--- config.mk ---
export PLATFORM = asap7
export DESIGN_NAME = ehr_2
export DESIGN_NICKNAME = d
export VERILOG_FILES = /design/src/rtl/ehr_2.sv
export SDC_FILE = /design/constraint.sdc
export NUM_CORES = 1
export LEC_CHECK = 0
export ABC_AREA = 1
export BUFFER_PORTS_ARGS = -buffer_cell BUFx2_ASAP7_75t_R
export CORE_MARGIN = 2
export CORE_UTILIZATION = 28
export CORNER = BC
export CTS_CLUSTER_DIAMETER = 40
export DETAILED_ROUTE_END_ITERATION = 16
export PLACE_DENSITY = 0.57
export SLEW_MARGIN = 20
export SYNTH_ARGS = -nofsm -noshare
export SYNTH_HDL_FRONTEND = slang
export SYNTH_SLANG_ARGS = --single-unit
--- constraint.sdc ---
# times in ps, capacitances in fF
create_clock -name clk -period 110 [get_ports clk]
set_clock_uncertainty 20 [all_clocks]
set_input_delay 11 -clock clk [delete_from_list [all_inputs] [get_ports clk]]
set_output_delay 11 -clock clk [all_outputs]
set_load 5 [all_outputs]
--- src/rtl/ehr_2.sv ---
// Two-port ephemeral history register: port 0 reads the start-of-cycle value,
// port 1 sees port 0's write forwarded; the last enabled write commits.
module ehr_2 #(
    parameter int unsigned N    = 32,
    parameter logic [N-1:0] INIT = '0
) (
    input  logic         clk,
    input  logic         rst_n,
    input  logic [N-1:0] wd0,
    input  logic         wv0,
    input  logic [N-1:0] wd1,
    input  logic         wv1,
    output logic [N-1:0] r0,
    output logic [N-1:0] r1
);

    logic [N-1:0] q;
    logic [N-1:0] q_nxt;

    // Port 1 is ordered after port 0, so its write takes priority at commit.
    assign q_nxt = wv1 ? wd1 : (wv0 ? wd0 : q);

    always_ff @(posedge clk) begin
        if (!rst_n) begin
            q <= INIT;
        end else begin
            q <= q_nxt;
        end
    end

    assign r0 = q;
    assign r1 = wv0 ? wd0 : q;

endmodule

==> results of run 1 <==
area by class of cell:
class,instances,area [um^2],area share [%]
timing repair buffer,293,26.6,43.1
clock buffer,8,0.773,1.25
multi-input combinational,160,19.1,31.0
inverter,65,3.56,5.77
tap,80,2.33,3.78
sequential,32,9.33,15.1
metrics by stage:
| step | setup slack [ps] | instance area (um^2) | utilization, % | setup TNS [ps] | hold WS, ps |
|---|---|---|---|---|---|
| floorplan | 2.15 | 34.4 | - | 0 | -6.70 |
| global placement | -31.7 | 46.7 | 39.7 | -1522 | 6.72 |
| detailed placement | -32.0 | 46.7 | 39.7 | -1559 | 7.11 |
| CTS | -50.6 | 61.2 | 51.9 | -2762 | -25.4 |
| global route | -55.6 | 61.7 | 52.4 | -3164 | -24.8 |
| finish | -51.8 | 61.7 | 52.4 | -2758 | -24.1 |
cell families (layout without fill, tap and decap cells):
kind of cell / after synthesis / in the layout
AND/OR/NAND/NOR: 96 / 96
AO/OA/AOI/OAI: 64 / 64
buffers and inverters: 82 / 366
flip-flops: 32 / 32
routing by layer:
metal | track usage, % | vias up | wire, um
M1 | - | 1369 | -
M2 | 9.61 | 1567 | 325
M3 | 11.8 | 186 | 513
M4 | 2.86 | 82 | 108
M5 | 3.10 | 2 | 93
M6 | 0 | 0 | 0
M7 | 0 | - | 0
cells in the final DEF, fill, tap and decap left out:
cell and instances:
BUFx2 166, BUFx3 72, BUFx6f 57, INVx2 47
NOR2x1 36, OAI21x1 32, AOI21x1 32, DFFHQNx1 32
AND2x4 28, NOR2x2 28, INVx1 17, BUFx4 5
AND2x2 4, INVx3 1, BUFx4f 1
where the power goes:
group | internal (uW) | switching [uW]
logic | 430 | 391
clock network | 154 | 155
registers | 470 | 23.3
what timing repair did:
item	in CTS	in global routing
hold endpoints to repair	32	32
resized for setup	167	6
setup buffers	37	15
pin swaps	60	10
setup endpoints to repair	69	93
critical path: stages, from the launching register on:
cell and delay (ps):
DFFHQNx1 42, NOR2x1 15, NOR2x2 12, INVx2 7
BUFx6f 13
path summary, 6_finish.rpt:
check / from / endpoint / slack (ps) / cells after the start
worst max-delay path: r0[20] / r1[20] / -52 / 4
worst min-delay path: wd0[1] / r0[1] / -24 / 4
worst max register to register: r0[20] / r0[20] / -7 / 4
worst min register to register: r0[1] / r0[1] / 32 / 3
Yosys cell counts:
master,count
AOI21x1,32
NOR2x2,28
AND2x2,4
DFFHQNx1,32
INVx1,64
NOR2x1,36
BUFx12f,7
INVx3,1
OAI21x1,32
BUFx2,6
BUFx3,4
AND2x4,28
==> impl_results.md, run 1 <==
* Inst Count DP at 496
* Reg clk slew, reported paths at 16 ps
* DR vias at 3206
* N_diodes at 0
* Largest net degree at the start of global routing at 17
* Tightest Hold Check Type: primary input to flop
* TritonCTS clock tree: built
* Die area at 225 um^2
* Root buffer cell: BUFx4
* Fmax at 6.18 GHz
* First-pass GRT wire length at 1.65 mm
* Max Cap Violations at 0
* Worst Tran Pin Value at 47.5 ps
* Die width at 15.0 um
* Worst setup path category: flop to output port
* Arrival time worst endpoint at 131 ps
* Yosys top cell by area: DFFHQNx1
* Compound-cell area share of the yosys netlist at 22.0%
* Simple-gate share of the synthesized area at 34.3%
* GPL Wtd Cong at 0.532
* Crit path launch type: flop
* XOR/XNOR Fraction of Synth Area at 0%
* Routed len/inst at 1.63 um
* Main combinational cell family by area after synthesis: simple AND/OR/NAND/NOR gates
* Post-route ant nets at 0
* Syn avg cell area at 0.124 um^2
* Number of global-route vias before repair at 3420
* Adder-cell share of the synthesized area at 0%
* Io pins at 132
* P_leak at 0.0413 uW
* Yosys top cell area share at 27.5%
* Gate count of the mapped netlist at 274
* Worst setup margin at -51.8 ps
* Ys Warns at 1
* Height of the die at 15.0 um
* Max Buffers Root-to-Sink at 2
* Max reg flops at 32
* Share of cells above drive strength 1 at 73.3%
* Final global-route overflow total at 0
* Post-synth cell types at 12
* Num CTS Buffers at 5
* Post-DP HPWL at 783 um
* Total Wirelength at 1.04 mm
* Pwr dens at 26300 mW/mm^2
* Final #Nets at 625
* Worst rel slew slack at 85.1%
* Synthesized cell area at 34.0 um^2
* Fillers at 587
* RSZ-0062 raised after global routing: true
* Non-filler instance count after layout at 638
* Initial Utilization at 28.8%
* Clock network latency to the later pin of the worst-skew pair at 40 ps
* Area contributors post-synth: DFFHQNx1 (27%), AND2x4 (12%), NOR2x2 (12%)
* Tot Pwr at 1620 uW
* Peak VDD IR at 10.0 mV
* Final setup vio count at 95
* Final hold violations at 32
* Failing checks: hold timing, setup timing
* Status: complete, but fails checks
* Yosys reg bits at 32
* H-tree levels at 2
* Tot GR Track Use at 5.60%
* Drc violations at 0
* Site Rows at 40
* Hold_buf cts at 97
* Final worst path period need at 162 ps
* Crit end category: output port
* Syn nets at 342
* Area Growth Syn to Fin at 81.7%
* First-pass detailed-route iteration total at 3
* Crit Path Max Fanout at 2
* Period Utilization, post-route at 147%
* Slew Limit Fails at 0
* Sequential area share after synthesis at 27.5%
* Port Buffers at 131
* Clock sinks at 32
* Worst hold slack at -24.1 ps
* Via/cell ratio at 5.03
* CP Data Required Time at 79 ps
* Core Region at 118 um^2
* Initial DRC Count at 26
No activity file was read; power rests on OpenSTA's default activity.
==> inputs of run 2 (changes only) <==
--- a/config.mk
+++ b/config.mk
@@ -5,14 +5,13 @@
 export SDC_FILE = /design/constraint.sdc
 export NUM_CORES = 1
 export LEC_CHECK = 0
-export ABC_AREA = 1
 export BUFFER_PORTS_ARGS = -buffer_cell BUFx2_ASAP7_75t_R
 export CORE_MARGIN = 2
 export CORE_UTILIZATION = 28
 export CORNER = BC
 export CTS_CLUSTER_DIAMETER = 40
 export DETAILED_ROUTE_END_ITERATION = 16
-export PLACE_DENSITY = 0.57
+export PLACE_DENSITY = 0.61
 export SLEW_MARGIN = 20
 export SYNTH_ARGS = -nofsm -noshare
 export SYNTH_HDL_FRONTEND = slang
==> run 2 against run 1 <==
The flow still finishes with violations (hold timing, setup timing); clock power is 16% lower; wire length down 1.4%; non-clock buffer count down 4; largest power group unchanged; register-to-register slack worse by 4 ps; worst setup slack better by 2.4 ps.
==> impl_results.md, run 2 <==
* RSZ-0062 raised after global routing: true
* Seq pwr share at 34.2%
* Largest net degree at the start of global routing at 21
* Crit Path Max Fanout at 2
* Root buffer cell: BUFx2
* Die area at 180 um^2
* Period Utilization, post-route at 145%
* Drc violations at 0
* Reg clk slew, reported paths at 24 ps
* Non-filler instance count after layout at 557
* Ys Warns at 1
* Worst Tran Pin Value at 33.2 ps
* Max reg flops at 32
* Setup WS pre-CTS at -28.8 ps
* Tot GR Track Use at 6.45%
* Async set-reset flop share out of synthesis at 0%
* DR WL M3 at 492 um
* Yosys reg bits at 32
* Total Wirelength at 1.03 mm
* Worst setup path category: flop to output port
* Post-route ant nets at 0
* Yosys top cell by area: DFFHQNx1
* Combinational group share of total power at 47.8%
* Reg-to-Reg Start: r0[0]
* N_diodes at 0
* Crit end category: output port
* CP Data Required Time at 79 ps
* Clock network latency to the later pin of the worst-skew pair at 37 ps
* Post-synth top cells: OA21x2 (64), INVx1 (33), DFFHQNx1 (32), NOR2x1 (32), AO21x2 (28)
* Min-Delay Path Depth at 3
* TritonCTS clock tree: built
* M2 WL at 332 um
* Primary FF master, synth: DFFHQNx1
* Num CTS Buffers at 5
* Most frequent cell after synthesis: OA21x2
* First-pass detailed-route iteration total at 4
* Port Buffers at 131
* Initial Utilization at 28.9%
* Status: complete, but fails checks
* Fmax at 6.27 GHz
* Worst setup margin at -49.4 ps
* Share of cells above drive strength 1 at 81.2%
* Hold path start: wv0
* Most frequent cells in the layout: BUFx2 (201), OA21x2 (64), BUFx3 (48)
* Initial DRC Count at 14
* Most common cell after layout, fill and taps aside: BUFx2
* Syn avg cell area at 0.119 um^2
* Reg2reg end: r0[0]
* Switching share of power at 32.8%
* Syn nets at 277
* GPL Wtd Cong at 0.553
* Core Region at 85.8 um^2
* Crit path launch type: flop
* Sequential area share after synthesis at 37.6%
* Routed len/inst at 1.84 um
* Final global-route overflow total at 0
* Site Rows at 34
* Post-synth cell types at 9
* Final hold violations at 21
* Failing checks: hold timing, setup timing
* Arrival time worst endpoint at 128 ps
* Tightest Hold Check Type: primary input to flop
* Post-Route Utilization at 59.6%
* Clock sinks at 32
* R2R cell count at 4
* Placed Instance Area at 36.7 um^2
* Post-DP HPWL at 679 um
* Worst reg2reg setup slack at -12 ps
* Die width at 13.4 um
* Height of the die at 13.4 um
* Slew Limit Fails at 0
* H-tree levels at 2
* Hold Path End: r0[30]
* Clock power share at 18.0%
* Max Cap Violations at 0
* Inst Count DP at 407
* DR vias at 3004
* Worst hold slack at -4.68 ps
* Peak VDD IR at 7.10 mV
* Gate count of the mapped netlist at 209
* Psw at 472 uW
* Final #Nets at 557
* Synthesized cell area at 24.8 um^2
* First-pass GRT wire length at 1.48 mm
* Area contributors post-synth: DFFHQNx1 (38%), OA21x2 (26%), AO21x2 (12%)
* Final instance area at 51.1 um^2
* Max Buffers Root-to-Sink at 2
* Worst rel slew slack at 89.6%
* Final setup vio count at 77
* Number of global-route vias before repair at 2925
* Yosys top cell area share at 37.6%
* Pwr dens at 28100 mW/mm^2
* Int Power at 965 uW
* M4 wire len at 121 um
* Via/cell ratio at 5.39
* P_leak at 0.0312 uW
* Area Growth Syn to Fin at 106%
* Final worst path period need at 159 ps
* Io pins at 132
[run 2: final cells by class]
class	instances	area, um^2
clock buffers	7	0.598
fillers	428	34.7
inverters	33	1.52
multi-input cells	128	12.6
flip-flops and latches	32	9.33
well taps	68	1.98
repair buffers	289	25.0
[run 2: per-layer routing]
layer	global-route usage [%]	part of all wire, %	vias to the layer above
M1	-	-	1232
M2	11.1	32	1484
M3	12.8	48	210
M4	4.32	12	78
M5	3.55	7.8	0
M6	0	0	0
M7	0	0	-
[run 2: what timing repair did]
| item | 4_1_cts | 5_1_grt |
|---|---|---|
| hold buffers | 101 | 28 |
| setup endpoints to repair | 64 | 88 |
| hold endpoints to repair | 32 | 32 |
| pin swaps | 29 | 0 |
| resized for setup | 143 | 0 |
| setup buffers | 10 | 5 |
[run 2: cell families after synthesis]
kind of cell | count (synthesis) | synth area share (%)
buffers and inverters | 49 | 11.9
AND/OR/NAND/NOR | 32 | 11.3
AO/OA/AOI/OAI | 96 | 39.2
flip-flops | 32 | 37.6
[run 2: metrics by stage]
step                      power (uW)  TNS, ps
final                           1440    -2581
after global routing            1480    -2979
after CTS                       1410    -2572
after global placement           980    -1436
after detailed placement         980    -1464
after floorplan                  826     -296
[run 2: power by group through the flow]
stage	Sequential, uW	Clock (uW)	Combinational, uW
final	492	258	687
after global routing	494	278	711
after CTS	491	264	656
after detailed placement	507	0	473
after global placement	507	0	473
after floorplan	505	0	321
[run 2: worst max-delay path: stages (launching register included)]
cell	delay (ps)
DFFHQNx1	45
NOR2x1	9
AO21x2	21
BUFx6f	14
[run 2: how the worst max path moves through the flow]
stage,from,end,slack [ps],cells past startpoint
2_1_floorplan,wv0,r0[11],-9,5
3_3_place_gp,wv0,r1[15],-29,5
3_5_place_dp,wv0,r1[16],-29,5
4_1_cts,r0[8],r1[8],-49,3
5_1_grt,r0[27],r1[27],-55,3
6_report,r0[25],r1[25],-49,3
==> inputs of run 3 (changes only) <==
--- a/config.mk
+++ b/config.mk
@@ -7,11 +7,12 @@
 export LEC_CHECK = 0
 export BUFFER_PORTS_ARGS = -buffer_cell BUFx2_ASAP7_75t_R
 export CORE_MARGIN = 2
-export CORE_UTILIZATION = 28
+export CORE_UTILIZATION = 35
 export CORNER = BC
 export CTS_CLUSTER_DIAMETER = 40
 export DETAILED_ROUTE_END_ITERATION = 16
-export PLACE_DENSITY = 0.61
+export HOLD_SLACK_MARGIN = 2.0
+export PLACE_DENSITY = 0.71
 export SLEW_MARGIN = 20
 export SYNTH_ARGS = -nofsm -noshare
 export SYNTH_HDL_FRONTEND = slang
==> run 3 against run 2 <==
Clock power fell by 2%; hold slack better by 1.2 ps; combinational power grew 2%; first-iteration DRC count is 86% higher; the run still ends with hold timing, setup timing unresolved; final area grew 0.49%; register-to-register slack worse by 2 ps.
==> impl_results.md, run 3 (synthesis results as in run 2) <==
* Status: complete, but fails checks
* Failing checks: hold timing, setup timing
* DR vias at 3107
* Max reg flops at 32
* Arrival time worst endpoint at 130 ps
* P_leak at 0.0316 uW
* Final instance area at 51.3 um^2
* TritonCTS clock tree: built
* Root buffer cell: BUFx2
* Largest net degree at the start of global routing at 33
* Crit end category: output port
* Port Buffers at 131
* Critical Path, Cell by Cell: NOR2x1 -> AO21x2 -> BUFx6f
* Die area at 154 um^2
* Final #Nets at 562
* Height of the die at 12.4 um
* RSZ-0062 raised after global routing: true
* Hold path start: wd0[1]
* N_diodes at 0
* Worst Tran Pin Value at 69.5 ps
* Worst setup margin at -50.6 ps
* Final hold violations at 14
* Tot GR Track Use at 7.69%
* Worst hold slack at -3.49 ps
* Worst setup path category: flop to output port
* First-pass GRT wire length at 1.48 mm
* CP max stage delay at 45 ps
* Placed Instance Area at 36.0 um^2
* Clock sinks at 32
* Initial Utilization at 36.8%
* CP max-delay cell: DFFHQNx1
* Final setup vio count at 84
* Initial DRC Count at 26
* Max Cap Violations at 0
* Period Utilization, post-route at 146%
* Slew Limit Fails at 0
* Reg-to-Reg Start: r0[2]
* Most frequent cells in the layout: BUFx2 (200), OA21x2 (64), BUFx3 (54)
* Min-Delay Path Depth at 4
* Crit Path Max Fanout at 2
* CP Data Required Time at 79 ps
* Post-route ant nets at 0
* H-tree levels at 2
* Crit path launch type: flop
* Area Growth Syn to Fin at 107%
* Clock network latency to the later pin of the worst-skew pair at 37 ps
* R2R cell count at 4
* Reg2reg end: r0[2]
* Core Region at 67.4 um^2
* Hold Path End: r0[1]
* Routed len/inst at 1.93 um
* Final worst path period need at 161 ps
* Num CTS Buffers at 5
* Die width at 12.4 um
* Final global-route overflow total at 0
* Drc violations at 0
* Pwr dens at 28200 mW/mm^2
* Worst rel slew slack at 78.3%
* Fmax at 6.23 GHz
* Post-DP HPWL at 668 um
* Total Wirelength at 1.07 mm
* Via/cell ratio at 5.61
* Worst reg2reg setup slack at -14 ps
* Site Rows at 30
* Share of cells above drive strength 1 at 81.8%
* Peak VDD IR at 7.42 mV
* Most common cell after layout, fill and taps aside: BUFx2
* First-pass detailed-route iteration total at 4
* Tightest Hold Check Type: primary input to flop
* Number of global-route vias before repair at 2896
* Io pins at 132
* GPL Wtd Cong at 0.554
* Reg clk slew, reported paths at 23 ps
* Max Buffers Root-to-Sink at 2
* CP Buf/Inv Count at 1
* Top delay family on crit path: flip-flops
run 3: changes by cell type in the layout (fill, tap and decap cells not counted), sizes merged:
| cell | previous run | this run |
|---|---|---|
| BUF | 296 | 301 |
run 3: metrics by stage:
step           setup TNS (ps)  total power [uW]  cells  util, %  worst slack (ps)
6_report                -2653              1450    554     76.2             -50.6
4_1_cts                 -2556              1410    518     72.1             -48.7
5_1_grt                 -3014              1480    554     76.2             -55.1
3_5_place_dp            -1343               973    395     53.4             -26.3
3_3_place_gp            -1330               971    395     53.4             -26.2
2_1_floorplan            -296               826    209        -             -9.48
run 3: worst min-delay path, stage by stage:
cell    delay [ps]
BUFx2           11
BUFx2           12
AO21x2          17
OA21x2          16
run 3: cell type report:
class / instances / area, um^2
flip-flops and latches: 32 / 9.33
multi-input cells: 128 / 12.6
repair buffers: 294 / 25.5
well taps: 60 / 1.75
inverters: 33 / 1.55
fillers: 278 / 16.0
clock buffers: 7 / 0.598
run 3: worst max path at each step:
stage / startpoint / end / cells past startpoint
5_1_grt: r0[11] / r1[11] / 3
3_5_place_dp: wv0 / r1[31] / 5
4_1_cts: r0[23] / r1[23] / 3
2_1_floorplan: wv0 / r0[11] / 5
3_3_place_gp: wv0 / r1[18] / 5
6_report: r0[2] / r1[2] / 3
run 3: routing by layer:
| metal | global-route usage (%) | wire length (um) | up-vias |
|---|---|---|---|
| M1 | - | - | 1242 |
| M2 | 12.6 | 304 | 1571 |
| M3 | 16.5 | 541 | 209 |
| M4 | 4.40 | 125 | 85 |
| M5 | 4.08 | 96 | 0 |
| M6 | 0 | 0 | 0 |
| M7 | 0 | 0 | - |
run 3: where the power goes:
group          internal (uW)  leakage [uW]  switching [uW]
clock                    105      0.000391             148
sequential               468       0.00510            23.8
combinational            402        0.0261             301
total                    975        0.0316             472
run 3: what timing repair did:
action / CTS / global route
hold buffers: 101 / 27
resized for setup: 149 / 0
endpoints found under the hold margin: 32 / 28
setup endpoints to repair: 64 / 93
setup buffers: 15 / 9
pin swaps: 29 / 0
